<file path="src/rtl/mips_stage_controller.sv">
// mips_stage_controller
// Multi-cycle sequencer for the MIPS core. It owns the program counter and
// walks every instruction through FETCH, DECODE, EXECUTE, MEMORY and
// WRITEBACK. It stalls in MEMORY until the data memory acknowledges, and
// applies branch offsets modulo IMEM_DEPTH. It halts on end-of-program and
// keeps a saturating count of retired instructions.
//
// Optional feature macro: STAGE_SKIP_EN
//   defined   : EXECUTE jumps straight to WRITEBACK when the instruction
//               requests no data-memory access.
//   undefined : every instruction spends at least one cycle in MEMORY.
//
// Every output comes from a flop. stage_en is registered from the next state
// and the run input sampled at the same edge. As a result, stage_en reads 0
// in any cycle that follows a frozen (run=0) edge.
module mips_stage_controller #(
    parameter int PC_WIDTH   = 4,
    parameter int IMEM_DEPTH = 9,
    parameter int RESET_PC   = 8
) (
    input  logic                clock,
    input  logic                reset,
    input  logic                run,
    input  logic                branch,
    input  logic                zero,
    input  logic [31:0]         branch_offset,
    input  logic                end_program,
    input  logic                mem_read,
    input  logic                mem_write,
    input  logic                mem_ready,
    output logic [PC_WIDTH-1:0] pc,
    output logic [2:0]          stage,
    output logic [4:0]          stage_en,
    output logic                halted,
    output logic [15:0]         retired
);

    typedef enum logic [2:0] {
        FETCH     = 3'd0,
        DECODE    = 3'd1,
        EXECUTE   = 3'd2,
        MEMORY    = 3'd3,
        WRITEBACK = 3'd4,
        HALT      = 3'd5
    } stage_t;

    localparam logic signed [33:0]   DEPTH_S    = 34'(IMEM_DEPTH);
    localparam logic [PC_WIDTH-1:0]  RESET_PC_V = PC_WIDTH'(RESET_PC);

    // The sum is formed at 34 bits so that pc + 1 + a full 32-bit signed
    // offset can never overflow. Negative remainders are folded back into
    // the range [0, IMEM_DEPTH-1].
    function automatic logic [PC_WIDTH-1:0] next_pc(
        input logic [PC_WIDTH-1:0] cur,
        input logic                take,
        input logic [31:0]         off
    );
        logic signed [33:0] ext_v;
        logic signed [33:0] sum_v;
        logic signed [33:0] mod_v;
        logic signed [33:0] wrap_v;
        ext_v  = take ? $signed({{2{off[31]}}, off}) : 34'sd0;
        sum_v  = $signed({{(34-PC_WIDTH){1'b0}}, cur}) + 34'sd1 + ext_v;
        mod_v  = sum_v % DEPTH_S;
        wrap_v = (mod_v < 34'sd0) ? (mod_v + DEPTH_S) : mod_v;
        return wrap_v[PC_WIDTH-1:0];
    endfunction

    // HALT and the unreachable codes drive no enable.
    function automatic logic [4:0] stage_onehot(input stage_t st);
        case (st)
            FETCH:     return 5'b00001;
            DECODE:    return 5'b00010;
            EXECUTE:   return 5'b00100;
            MEMORY:    return 5'b01000;
            WRITEBACK: return 5'b10000;
            default:   return 5'b00000;
        endcase
    endfunction

    stage_t                stage_r;
    stage_t                stage_s;
    logic [PC_WIDTH-1:0]   pc_r;
    logic [PC_WIDTH-1:0]   pc_s;
    logic [15:0]           retired_r;
    logic [15:0]           retired_s;
    logic                  taken_r;
    logic                  taken_s;
    logic [31:0]           offset_r;
    logic [31:0]           offset_s;
    logic [4:0]            stage_en_r;
    logic [4:0]            stage_en_s;
    logic                  halted_r;
    logic                  halted_s;
    logic                  mem_access_s;

    // A read and a write in the same instruction count as one access.
    assign mem_access_s = mem_read | mem_write;

    // Next-state, pc, retire-count and branch-latch computation.
    always_comb begin
        stage_s   = stage_r;
        pc_s      = pc_r;
        retired_s = retired_r;
        taken_s   = taken_r;
        offset_s  = offset_r;
        if (run) begin
            case (stage_r)
                FETCH: begin
                    stage_s = DECODE;
                end
                DECODE: begin
                    if (end_program) begin
                        stage_s = HALT;
                    end else begin
                        stage_s = EXECUTE;
                    end
                end
                EXECUTE: begin
                    taken_s  = branch & zero;
                    offset_s = branch_offset;
`ifdef STAGE_SKIP_EN
                    if (mem_access_s) begin
                        stage_s = MEMORY;
                    end else begin
                        stage_s = WRITEBACK;
                    end
`else
                    stage_s = MEMORY;
`endif
                end
                MEMORY: begin
                    if (mem_access_s && !mem_ready) begin
                        stage_s = MEMORY;
                    end else begin
                        stage_s = WRITEBACK;
                    end
                end
                WRITEBACK: begin
                    stage_s   = FETCH;
                    pc_s      = next_pc(pc_r, taken_r, offset_r);
                    retired_s = (retired_r == 16'hFFFF) ? retired_r : (retired_r + 16'd1);
                end
                HALT: begin
                    stage_s = HALT;
                end
                default: begin
                    stage_s = FETCH;
                end
            endcase
        end else begin
            stage_s = stage_r;
        end
        stage_en_s = run ? stage_onehot(stage_s) : 5'b00000;
        halted_s   = (stage_s == HALT);
    end

    // State and output registers. Reset discards any latched branch and
    // abandons a pending memory stall.
    always_ff @(posedge clock) begin
        if (reset) begin
            stage_r    <= FETCH;
            pc_r       <= RESET_PC_V;
            retired_r  <= 16'd0;
            taken_r    <= 1'b0;
            offset_r   <= 32'd0;
            stage_en_r <= 5'b00001;
            halted_r   <= 1'b0;
        end else begin
            stage_r    <= stage_s;
            pc_r       <= pc_s;
            retired_r  <= retired_s;
            taken_r    <= taken_s;
            offset_r   <= offset_s;
            stage_en_r <= stage_en_s;
            halted_r   <= halted_s;
        end
    end

    assign pc       = pc_r;
    assign stage    = stage_r;
    assign stage_en = stage_en_r;
    assign halted   = halted_r;
    assign retired  = retired_r;

endmodule

</file>
<file path="config.mk">
export PLATFORM = asap7
export DESIGN_NAME = mips_stage_controller
export DESIGN_NICKNAME = d
export VERILOG_FILES = /design/src/rtl/mips_stage_controller.sv
export SDC_FILE = /design/constraint.sdc
export NUM_CORES = 1
export LEC_CHECK = 0
export BUFFER_PORTS_ARGS = -buffer_cell BUFx2_ASAP7_75t_R
export CAP_MARGIN = 30
export CORE_ASPECT_RATIO = 0.5
export CORE_MARGIN = 1.2
export CORE_UTILIZATION = 55
export CORNER = BC
export CTS_CLUSTER_DIAMETER = 20
export CTS_CLUSTER_SIZE = 10
export DETAILED_ROUTE_END_ITERATION = 6
export GPL_ROUTABILITY_DRIVEN = 0
export PLACE_DENSITY = 0.75
export SLEW_MARGIN = 25
export SYNTH_ARGS = -nofsm -noshare
export SYNTH_HDL_FRONTEND = slang
export SYNTH_SLANG_ARGS = --single-unit
export TNS_END_PERCENT = 10
</file>
<file path="constraint.sdc">
# times in ps, capacitances in fF
create_clock -name clock -period 2340 [get_ports clock]
set_input_delay 351 -clock clock [delete_from_list [all_inputs] [get_ports clock]]
set_output_delay 351 -clock clock [all_outputs]
set_load 2 [all_outputs]
</file>
==> Implementation_results.wiki, run 1 <==
{| class="wikitable"
! Metric !! Value
|-
| Number of pins with negative max-slew slack in the final report || 0
|-
| Ratio of cells with drive above 1 in the final layout || 39.81%
|-
| Top-level I/O count || 70
|-
| Clock period minus final worst setup slack || 1953 ps
|-
| Routed via count divided by cell count || 8.777
|-
| DR pass1 iterations || 4
|-
| Critical-path maximum fanout || 33
|-
| Total inserted antenna cells || 0
|-
| Cell Rows || 43
|-
| Total Die Area || 373.5 um^2
|-
| Max cap viols || 0
|-
| Setup slack of the worst register-to-register path || 387 ps
|-
| Post-CTS Repair Setup Buffers || 0
|-
| Die Width || 26.16 um
|-
| Ys async rst share || 0%
|-
| Sequential-to-total area share from yosys stat || 11.65%
|-
| Count of mapped cells out of synthesis || 1314
|-
| Critical Path End Type || register
|-
| Insertion delay to the later sink of the worst-skew pair || 42 ps
|-
| Max Clock Freq || 512.1 MHz
|-
| Actual slew at the worst max-slew pin || 172.1 ps
|-
| CTS tree || built
|-
| DRC marker count from the first detailed-route iteration || 351
|-
| Final-report setup violation count || 0
|-
| Setup CP Type || reg -> reg
|-
| Post-DP HPWL || 2.505 mm
|-
| Maximum number of pins on one net before global-route repair || 61
|-
| Most common flop cell mapped by yosys || DFFHQNx1_ASAP7_75t_R
|-
| Number of design rule violations left after detail routing || 0
|-
| DIE HEIGHT || 14.28 um
|-
| Initial standard-cell utilization of the core || 56.40%
|-
| CORE AREA || 275.2 um^2
|-
| Via count of the first global-routing pass || 11.18k
|-
| Outcome || complete, no violations
|-
| Rel. slew slack || 46.22%
|-
| Global-route wire length before repair || 5.129 mm
|-
| CTS resizes || 0
|-
| Synth cell types || 52
|-
| Hold Buf Count CTS || 0
|-
| Overall global routing resource usage || 9.790%
|-
| Number of nets in the synthesized netlist || 1356
|-
| Crit share post-route || 83.45%
|-
| Arrival time of the worst setup path || 1985 ps
|-
| Post-route clock skew || 3.358 ps
|-
| Total detailed-routing wirelength || 3.149 mm
|-
| Class of the tightest hold or removal check || reg -> reg
|-
| Slowest cell on the critical path || DFFHQNx1_ASAP7_75t_R
|-
| CTS Root Cell || BUFx8_ASAP7_75t_R
|-
| Required arrival time at the worst endpoint || 2372 ps
|-
| Warning count from the yosys run || 1
|-
| CP peak stage delay || 86 ps
|-
| Count of buffers from port buffering || 69
|-
| Vias || 12.60k
|-
| Grt total ovfl || 0
|-
| Count of antenna-violating nets left after detailed routing || 0
|-
| Clock Path Buffers || 2
|-
| Number of CTS-inserted buffers || 9
|-
| Post-Syn Area per Cell || 0.1181 um^2
|-
| Clock Pin Slew Worst Setup and Hold Paths || 11 ps
|-
| Cell Area, Synth || 155.2 um^2
|-
| Setup TNS || 0 ps
|-
| Hold Fails Final Rpt || 0
|-
| H-tree depth reported by CTS || 3
|-
| Clock Sinks || 62
|-
| Kind of start point of the critical path || register
|-
| RSZ-0062 raised after global routing || no
|-
| Cell type with the highest occurrence count on the critical path || OR4x1_ASAP7_75t_R
|-
| Growth of design area from synthesis to finish || 4.433%
|-
| Yosys reg bits || 62
|-
| Routed length per placed instance || 2.194 um
|-
| Net count, final || 1386
|}
==> layout make-up <==
type / count / area, um^2
Clock buffer: 15 / 3.383
Clock inverter: 1 / 0.07290
Multi-Input combinational cell: 1135 / 129.7
Inverter: 63 / 2.756
Fill cell: 1430 / 113.1
Sequential cell: 62 / 18.08
Timing Repair Buffer: 73 / 5.555
Tap cell: 86 / 2.508
==> path summary, 6_finish.rpt <==
path	from	end	cells after the start
max	taken_r	pc[2]	64
min	retired[4]	retired[4]	2
max reg2reg	taken_r	pc[2]	64
min reg2reg	retired[4]	retired[4]	2
==> kinds of logic (layout without fill, tap and decap cells) <==
family,Yosys count,in the layout,synth area share (%)
AND/OR/NAND/NOR,571,571,34.91
AO/OA/AOI/OAI,464,464,38.30
buffers and inverters,117,152,4.762
XOR/XNOR,98,98,10.16
flip-flops,62,62,11.65
adder cells (fa/ha/maj),2,2,0.2160
==> stage by stage <==
| stage | utilization, % | hold WS, ps | cell area (um^2) | setup slack (ps) | std cells |
|---|---|---|---|---|---|
| after global routing | 58.90 | 51.20 | 162.1 | 334.8 | 1435 |
| final | 58.90 | 48.60 | 162.1 | 387.3 | 1435 |
| after CTS | 58.90 | 48.96 | 162.1 | 403.1 | 1435 |
| after detailed placement | 57.64 | 48.62 | 158.6 | 403.2 | 1419 |
| after floorplan | - | 46.57 | 155.2 | 465.5 | 1314 |
| after global placement | 57.51 | 47.94 | 158.3 | 435.0 | 1417 |
==> synthesized netlist by cell type (4+ instances only) <==
| cell type | count | area share, % |
|---|---|---|
| AND4x1_ASAP7_75t_R | 24 | 1.6 |
| AO21x1_ASAP7_75t_R | 86 | 4.8 |
| NAND3x1_ASAP7_75t_R | 13 | 1.3 |
| AO32x1_ASAP7_75t_R | 11 | 0.83 |
| NOR2x1_ASAP7_75t_R | 64 | 3.6 |
| DFFHQNx1_ASAP7_75t_R | 62 | 12 |
| NOR3x1_ASAP7_75t_R | 18 | 1.9 |
| NAND2x1_ASAP7_75t_R | 113 | 6.4 |
| AND3x1_ASAP7_75t_R | 65 | 3.7 |
| AOI221x1_ASAP7_75t_R | 5 | 0.66 |
| OR2x2_ASAP7_75t_R | 62 | 3.5 |
| AO211x2_ASAP7_75t_R | 18 | 2.7 |
| AOI211x1_ASAP7_75t_R | 16 | 1.8 |
| AND5x1_ASAP7_75t_R | 6 | 0.45 |
| OA21x2_ASAP7_75t_R | 63 | 4.1 |
| AO221x1_ASAP7_75t_R | 11 | 1.0 |
| BUFx3_ASAP7_75t_R | 12 | 0.68 |
| AO22x1_ASAP7_75t_R | 11 | 0.93 |
| OAI22x1_ASAP7_75t_R | 6 | 0.56 |
| XNOR2x1_ASAP7_75t_R | 4 | 0.45 |
| OA211x2_ASAP7_75t_R | 67 | 5.0 |
| XNOR2x2_ASAP7_75t_R | 72 | 7.4 |
| OR5x1_ASAP7_75t_R | 12 | 0.90 |
| BUFx2_ASAP7_75t_R | 34 | 1.6 |
| OR4x1_ASAP7_75t_R | 39 | 2.6 |
| OA22x2_ASAP7_75t_R | 8 | 0.75 |
| AOI21x1_ASAP7_75t_R | 47 | 3.5 |
| OA31x2_ASAP7_75t_R | 16 | 2.3 |
| BUFx6f_ASAP7_75t_R | 6 | 0.56 |
| AND2x2_ASAP7_75t_R | 75 | 4.2 |
| AO31x2_ASAP7_75t_R | 15 | 2.3 |
| OR3x2_ASAP7_75t_R | 4 | 0.26 |
| INVx1_ASAP7_75t_R | 63 | 1.8 |
| OA33x2_ASAP7_75t_R | 4 | 0.38 |
| AOI22x1_ASAP7_75t_R | 15 | 1.4 |
| XOR2x2_ASAP7_75t_R | 22 | 2.3 |
| AO22x2_ASAP7_75t_R | 4 | 0.38 |
| OAI21x1_ASAP7_75t_R | 51 | 3.8 |
| OR3x1_ASAP7_75t_R | 69 | 3.9 |
==> cell usage in the layout, fill, tap and decap left out, drive strengths merged, types with 16 or more instances in the layout <==
cell type,Yosys,routed
OR4,39,39
XNOR2,76,76
OA211,67,67
NOR2,64,64
XOR2,22,22
OA21,63,63
AOI21,47,47
NOR3,18,18
AND3,66,66
AND2,76,76
NAND2,116,116
OA31,16,16
OR2,62,62
AO211,18,18
OR3,73,73
BUF,54,88
DFFHQN,62,62
OAI21,51,51
AOI211,16,16
AO21,89,89
AND4,25,25
INV,63,64
==> metal layers <==
metal	global-route usage [%]	vias to the layer above	wire length, um
M5	1.465	2	62
M3	20.19	715	1584
M7	0	-	0
M2	24.09	6826	1230
M6	0	0	0
M4	1.276	95	271
M1	-	4957	-
==> registers in the layout, summed over array words and instances (netlist names) <==
| name | flops |
|---|---|
| offset_r | 32 |
| retired | 16 |
| stage_en | 5 |
| pc | 4 |
| stage | 3 |
| halted | 1 |
| taken_r | 1 |
==> critical path, delay by kind of cell, from the launching register on <==
kind / cells / cell delay [ps]
buf+inv: 1 / 55
flops: 1 / 86
xor+xnor: 5 / 141
compound gates: 31 / 856
simple gates: 27 / 776
Power of run 1 is not shown: default switching activity piles up to over one toggle a cycle in this logic, so the estimate is an artifact.
==> run 2, diff against run 1 <==
--- a/config.mk
+++ b/config.mk
@@ -15,7 +15,7 @@
 export CTS_CLUSTER_SIZE = 10
 export DETAILED_ROUTE_END_ITERATION = 6
 export GPL_ROUTABILITY_DRIVEN = 0
-export PLACE_DENSITY = 0.75
+export PLACE_DENSITY = 0.78
 export SLEW_MARGIN = 25
 export SYNTH_ARGS = -nofsm -noshare
 export SYNTH_HDL_FRONTEND = slang
==> constraint.sdc (replaced) <==
# times in ps, capacitances in fF
create_clock -name clock -period 1722 [get_ports clock]
set_input_delay 258.3 -clock clock [delete_from_list [all_inputs] [get_ports clock]]
set_output_delay 258.3 -clock clock [all_outputs]
set_load 2 [all_outputs]
==> run 2 against run 1 <==
Effect of this change: the run now ends with negative setup slack unresolved; global-route usage rose by 0.58 points; die area stayed put; non-clock buffer count increased by 150; routed wire length rose by 9.1%; worst setup slack worse by 390 ps; maximum frequency grew 13%; critical path type unchanged; critical endpoint unchanged.
==> Implementation_results.wiki, run 2 (synthesis gave the netlist of run 1 again) <==
{| class="wikitable"
! Metric !! Value
|-
| Clock period minus final worst setup slack || 1726 ps (-226.4 ps)
|-
| Start point of the worst min-delay path || retired[4]
|-
| Reg-to-reg critical path endpoint || pc[2]
|-
| Ratio of cells with drive above 1 in the final layout || 48.60% (+8.8 points)
|-
| Count of buffers from port buffering || 69 (unchanged)
|-
| Outcome || finished with violations
|-
| Total inserted antenna cells || 0 (unchanged)
|-
| Total Die Area || 373.5 um^2 (unchanged)
|-
| Setup slack of the worst register-to-register path || -4 ps (-392 ps)
|-
| Total detailed-routing wirelength || 3.435 mm (+9.1%)
|-
| Hold Buf Count CTS || 0 (unchanged)
|-
| Grt total ovfl || 0 (unchanged)
|-
| Max cap viols || 0 (unchanged)
|-
| Post-DP HPWL || 2.612 mm (+4.3%)
|-
| Clock Sinks || 62 (unchanged)
|-
| Net count, final || 1537 (+11%)
|-
| Rel. slew slack || 42.78% (-3.4 points)
|-
| Final-report setup violation count || 1 (+1)
|-
| Critical-path maximum fanout || 7 (-79%)
|-
| Actual slew at the worst max-slew pin || 183.1 ps (+11.00 ps)
|-
| Count of antenna-violating nets left after detailed routing || 0 (unchanged)
|-
| Setup slack of the critical path after layout || -4.255 ps (-391.6 ps)
|-
| Vias || 13.61k (+8.1%)
|-
| Max Clock Freq || 579.3 MHz (+13%)
|-
| Cell Rows || 43 (unchanged)
|-
| Min-Delay Path Depth || 2 (unchanged)
|-
| Routed length per placed instance || 2.166 um (-1.3%)
|-
| CTS Root Cell || BUFx8_ASAP7_75t_R
|-
| Number of pins with negative max-slew slack in the final report || 0 (unchanged)
|-
| Class of the tightest hold or removal check || reg -> reg
|-
| Clock Pin Slew Worst Setup and Hold Paths || 13 ps (+2 ps)
|-
| CORE AREA || 275.2 um^2 (unchanged)
|-
| Number of design rule violations left after detail routing || 0 (unchanged)
|-
| Die Width || 26.16 um (unchanged)
|-
| Start of the worst register-to-register path || taken_r
|-
| Arrival time of the worst setup path || 1759 ps (-226 ps)
|-
| DRC marker count from the first detailed-route iteration || 364 (+3.7%)
|-
| Insertion delay to the later sink of the worst-skew pair || 41 ps (about the same)
|-
| Number of flip-flops in the largest register || 32 (unchanged)
|-
| Growth of design area from synthesis to finish || 14.43%
|-
| DR pass1 iterations || 4 (unchanged)
|-
| Global-route wire length before repair || 5.461 mm (+6.5%)
|-
| Top-level I/O count || 70 (unchanged)
|-
| Final cell utilization of the core || 64.53% (+5.6 points)
|-
| CP peak stage delay || 47 ps (-39 ps)
|-
| Slowest cell on the critical path || DFFHQNx1_ASAP7_75t_R
|-
| Cell type with the highest occurrence count on the critical path || OA211x2_ASAP7_75t_R
|-
| Worst Reg2Reg Path Length in Cells || 70 (+9.4%)
|-
| Clock Path Buffers || 2 (unchanged)
|-
| CTS tree || built
|-
| Commonest cells after routing, fill and taps aside || BUFx3_ASAP7_75t_R (138), NAND2x1_ASAP7_75t_R (108), AO21x1_ASAP7_75t_R (79), XNOR2x2_ASAP7_75t_R (72), AND2x2_ASAP7_75t_R (72)
|-
| Setup CP Type || reg -> reg
|-
| Critical Path End Type || register
|-
| Hold Fails Final Rpt || 0 (unchanged)
|-
| Kind of start point of the critical path || register
|-
| Number of CTS-inserted buffers || 9 (unchanged)
|-
| Overall global routing resource usage || 10.37% (+0.58 points)
|-
| DIE HEIGHT || 14.28 um (unchanged)
|-
| Worst Hold Endpoint || retired[4]
|-
| Initial standard-cell utilization of the core || 56.40% (unchanged)
|-
| Required arrival time at the worst endpoint || 1755 ps (-617 ps)
|-
| Crit share post-route || 100.2% (+17 points)
|-
| Via count of the first global-routing pass || 11.98k (+7.1%)
|-
| Most flops, register || offset_r
|-
| Failing checks || negative setup slack
|-
| Routed via count divided by cell count || 8.583 (-2.2%)
|-
| RSZ-0062 raised after global routing || yes
|-
| Post-route clock skew || 3.326 ps (-0.03219 ps)
|-
| Most frequent standard cell in the layout excluding fill and tap cells || BUFx3_ASAP7_75t_R
|-
| H-tree depth reported by CTS || 3 (unchanged)
|-
| Maximum number of pins on one net before global-route repair || 61 (unchanged)
|}
-- run 2: final cells by class --
type | count | area [um^2]
repair buffers | 223 | 19.33
fillers | 1365 | 97.61
well taps | 86 | 2.508
clock buffers | 12 | 2.479
flip-flops and latches | 62 | 18.11
multi-input cells | 1136 | 132.0
clock inverters | 4 | 0.3937
inverters | 63 | 2.756
-- run 2: repair_timing --
action,CTS,global route
setup buffers,36,62
gates cloned,1,2
pin swaps,32,102
gates resized for setup,9,26
endpoints found under the setup margin,4,4
-- run 2: routing by layer --
layer / global-route usage [%] / up-vias / routed length [um]
M3: 22.25 / 833 / 1788
M4: 1.358 / 107 / 292
M6: 0 / 0 / 0
M5: 1.777 / 2 / 86
M2: 24.28 / 7408 / 1266
M1: - / 5262 / -
M7: 0 / - / 0
-- run 2: through the flow --
step,area (um^2),TNS (ps),instances,hold WS (ps),setup slack (ps)
final,177.6,-4.255,1586,48.61,-4.255
after detailed placement,163.7,-132.0,1469,48.37,-44.27
after CTS,170.5,0,1522,48.72,0.8437
after global routing,177.6,-137.1,1586,50.37,-42.50
after global placement,163.4,-34.16,1467,47.85,-18.74
after floorplan,157.0,-186.9,1314,46.57,-57.52
-- run 2: worst max path at each step --
stage	from	to	cells past startpoint
after CTS	taken_r	pc[2]	70
after detailed placement	pc[0]	pc[2]	65
after global routing	taken_r	pc[2]	70
after global placement	taken_r	pc[2]	66
after floorplan	taken_r	pc[2]	79
final	taken_r	pc[2]	70
-- run 2: critical path: cells and delay by family (launching register included) --
family	cells	cell delay [ps]
fa+ha+maj	1	21
buf+inv	5	88
flops	1	47
compound gates	34	856
simple gates	27	621
xor+xnor	3	63
Power of run 2 is left out for the same reason.
==> run 3, diff against run 2 <==
--- a/config.mk
+++ b/config.mk
@@ -5,6 +5,7 @@
 export SDC_FILE = /design/constraint.sdc
 export NUM_CORES = 1
 export LEC_CHECK = 0
+export ABC_AREA = 1
 export BUFFER_PORTS_ARGS = -buffer_cell BUFx2_ASAP7_75t_R
 export CAP_MARGIN = 30
 export CORE_ASPECT_RATIO = 0.5
==> run 3 against run 2 <==
Effect of this change: the flow still finishes with violations (negative setup slack); flip-flop and latch count did not move; core utilization up 11 points; non-clock buffer count grew 375; maximum frequency fell by 15%; sequential share of layout area fell by 2.6 points; hold slack got worse by 11 ps; critical path type unchanged.
==> Implementation_results.wiki, run 3 <==
{| class="wikitable"
! Metric !! Value
|-
| Outcome || finished with violations
|-
| Failing checks || negative setup slack
|-
| M3 WL post-DR || 2.071 mm (+16%)
|-
| Growth of design area from synthesis to finish || 32.67%
|-
| Critical-path maximum fanout || 6 (-1)
|-
| Warning count from the yosys run || 1 (unchanged)
|-
| Required arrival time at the worst endpoint || 1751 ps (-5 ps)
|-
| Initial standard-cell utilization of the core || 56.77% (+0.37 points)
|-
| Count of mapped cells out of synthesis || 1641 (+25%)
|-
| Area leader, netlist || OAI21x1_ASAP7_75t_R
|-
| Routed length per placed instance || 1.638 um (-24%)
|-
| M4 routed WL || 266 um (-8.9%)
|-
| Most frequent standard cell in the layout excluding fill and tap cells || BUFx3_ASAP7_75t_R
|-
| Insertion delay to the later sink of the worst-skew pair || 42 ps (about the same)
|-
| CORE AREA || 316.6 um^2 (+15%)
|-
| Total inserted antenna cells || 0 (unchanged)
|-
| Sequential-to-total area share from yosys stat || 10.06% (-1.6 points)
|-
| Crit share post-route || 118.3% (+18 points)
|-
| Max Clock Freq || 490.7 MHz (-15%)
|-
| Setup TNS || -1239 ps (-1235 ps)
|-
| RSZ-0062 raised after global routing || yes
|-
| Number of pins with negative max-slew slack in the final report || 0 (unchanged)
|-
| Ys async rst share || 0% (unchanged)
|-
| Slowest cell on the critical path || DFFHQNx1_ASAP7_75t_R
|-
| CTS Root Cell || BUFx8_ASAP7_75t_R
|-
| Ratio of cells with drive above 1 in the final layout || 42.61% (-6.0 points)
|-
| Vias || 15.58k (+14%)
|-
| Setup CP Type || reg -> reg
|-
| Commonest cells after routing, fill and taps aside || BUFx3_ASAP7_75t_R (493), INVx1_ASAP7_75t_R (228), NOR2x1_ASAP7_75t_R (216), NAND2x1_ASAP7_75t_R (205), OAI21x1_ASAP7_75t_R (195)
|-
| Total detailed-routing wirelength || 3.846 mm (+12%)
|-
| Grt total ovfl || 0 (unchanged)
|-
| Top-level I/O count || 70 (unchanged)
|-
| Post-route clock skew || 2.627 ps (-0.6988 ps)
|-
| Number of flip-flops in the largest register || 32 (unchanged)
|-
| Hold Buf Count CTS || 0 (unchanged)
|-
| DIE HEIGHT || 15.18 um (+6.3%)
|-
| CP peak stage delay || 38 ps (-9 ps)
|-
| M2 routed wirelength after detailed routing || 1.416 mm (+12%)
|-
| Yosys reg bits || 62 (unchanged)
|-
| Via count of the first global-routing pass || 14.91k (+24%)
|-
| Net count, final || 2270 (+48%)
|-
| Die Width || 27.96 um (+6.9%)
|-
| Count of buffers from port buffering || 69 (unchanged)
|-
| Clock period minus final worst setup slack || 2038 ps (+311.6 ps)
|-
| Maximum number of pins on one net before global-route repair || 48 (-21%)
|-
| Layout fillers || 1431 (+4.8%)
|-
| Setup slack of the critical path after layout || -315.9 ps (-311.6 ps)
|-
| Final-report setup violation count || 4 (+3)
|-
| Overall global routing resource usage || 11.00% (+0.64 points)
|-
| Critical Path End Type || register
|-
| Cell type with the highest occurrence count on the critical path || AOI21x1_ASAP7_75t_R
|-
| Leading post-synthesis cells by cell area || OAI21x1_ASAP7_75t_R (13%), AOI21x1_ASAP7_75t_R (11%), NOR2x1_ASAP7_75t_R (11%)
|-
| Count of antenna-violating nets left after detailed routing || 0 (unchanged)
|-
| Cell Area, Synth || 179.7 um^2 (+16%)
|-
| Clock Sinks || 62 (unchanged)
|-
| Number of nets in the synthesized netlist || 1683 (+24%)
|-
| Global-route wire length before repair || 6.517 mm (+19%)
|-
| Class of the tightest hold or removal check || reg -> reg
|-
| Cell Rows || 46 (+7.0%)
|-
| Portion of synthesized cell area occupied by the leading cell type || 12.66% (+1.0 points)
|-
| Most flops, register || offset_r
|-
| Kind of start point of the critical path || register
|-
| Post-Syn Area per Cell || 0.1095 um^2 (-7.3%)
|-
| Synth cell count leaders || INVx1_ASAP7_75t_R (228), NOR2x1_ASAP7_75t_R (223), NAND2x1_ASAP7_75t_R (215)
|-
| DRC marker count from the first detailed-route iteration || 209 (-43%)
|-
| Arrival time of the worst setup path || 2066 ps (+307 ps)
|-
| Most common flop cell mapped by yosys || DFFHQNx1_ASAP7_75t_R
|-
| Clock Pin Slew Worst Setup and Hold Paths || 11 ps (-2 ps)
|-
| Number of design rule violations left after detail routing || 0 (unchanged)
|-
| Post-DP HPWL || 3.261 mm (+25%)
|-
| Register Area || 18.09 um^2 (about the same)
|-
| Clock Path Buffers || 2 (unchanged)
|-
| Worst slack after detailed placement || -324.2 ps (-279.9 ps)
|-
| Max cap viols || 0 (unchanged)
|-
| DR pass1 iterations || 6 (+2)
|-
| Most numerous cell in the Yosys netlist || INVx1_ASAP7_75t_R
|-
| Final Hold Slack || 37.87 ps (-10.74 ps)
|-
| Rel. slew slack || 61.54% (+19 points)
|-
| Synth cell types || 39 (-25%)
|-
| Routed via count divided by cell count || 6.637 (-23%)
|-
| Actual slew at the worst max-slew pin || 123.1 ps (-60.03 ps)
|-
| Number of CTS-inserted buffers || 9 (unchanged)
|-
| Total Die Area || 424.5 um^2 (+14%)
|-
| H-tree depth reported by CTS || 3 (unchanged)
|-
| Hold Fails Final Rpt || 0 (unchanged)
|-
| Area of combinational cells with multiple inputs || 149.6 um^2 (+13%)
|-
| CTS tree || built
|}
-- run 3: changes by cell type in the layout (fill, tap and decap cells not counted), moves of 97 or more --
cell,before,now
AOI21x1_ASAP7_75t_R,47,175
BUFx3_ASAP7_75t_R,138,493
INVx1_ASAP7_75t_R,63,228
NOR2x1_ASAP7_75t_R,61,216
OAI21x1_ASAP7_75t_R,51,195
NAND2x1_ASAP7_75t_R,108,205
-- run 3: stage by stage --
step | utilization (%) | cell area, um^2 | std cells
2_1_floorplan | - | 179.9 | 1641
3_3_place_gp | 73.01 | 231.1 | 2296
3_5_place_dp | 73.12 | 231.5 | 2298
4_1_cts | 75.07 | 237.6 | 2343
5_1_grt | 75.32 | 238.4 | 2348
6_report | 75.32 | 238.4 | 2348
-- run 3: final timing paths --
path	start	to	slack [ps]	cells after the start
worst max-delay path	taken_r	pc[0]	-316	130
worst min-delay path	retired[14]	retired[14]	38	1
worst max register to register	taken_r	pc[0]	-316	130
worst min register to register	retired[14]	retired[14]	38	1
-- run 3: worst max-delay path: cells and delay by family, from the launching register on --
kind                   cells  cell delay (ps)
flip-flops                 1               38
AND/OR/NAND/NOR           54              786
buffers and inverters     26              384
AO/OA/AOI/OAI             45              639
XOR/XNOR                   5              145
-- run 3: cells by family (layout without fill, tap and decap cells) --
family / Yosys count / after routing / share of synthesized area (%)
and+or+nand+nor: 699 / 699 / 40.33
AOI/OAI and AO/OA: 490 / 490 / 31.63
buffers and inverters: 270 / 861 / 7.237
xor gates and xnor gates: 119 / 119 / 10.63
DFF: 62 / 62 / 10.06
adders and majority gates: 1 / 1 / 0.1136
-- run 3: cell type report --
class | instances | area share [%]
Timing Repair Buffer | 598 | 22.42
Inverter | 248 | 4.696
Multi-Input combinational cell | 1309 | 62.75
Clock inverter | 1 | 0.03058
Sequential cell | 62 | 7.589
Clock buffer | 14 | 1.088
Tap cell | 116 | 1.419
-- run 3: routing by layer --
layer,up-vias,track usage (%),share of wire (%)
M3,636,25.31,54
M1,6520,-,-
M5,0,1.709,2.4
M4,96,1.197,6.9
M6,0,0,0
M7,-,0,0
M2,8331,24.11,37
-- run 3: timing repair --
item | CTS | global route
setup endpoints to repair | 4 | 4
pin swaps | 66 | 39
gates cloned | 0 | 0
setup buffers | 30 | 5
resized for setup | 12 | 4
Power of run 3 is left out for the same reason.
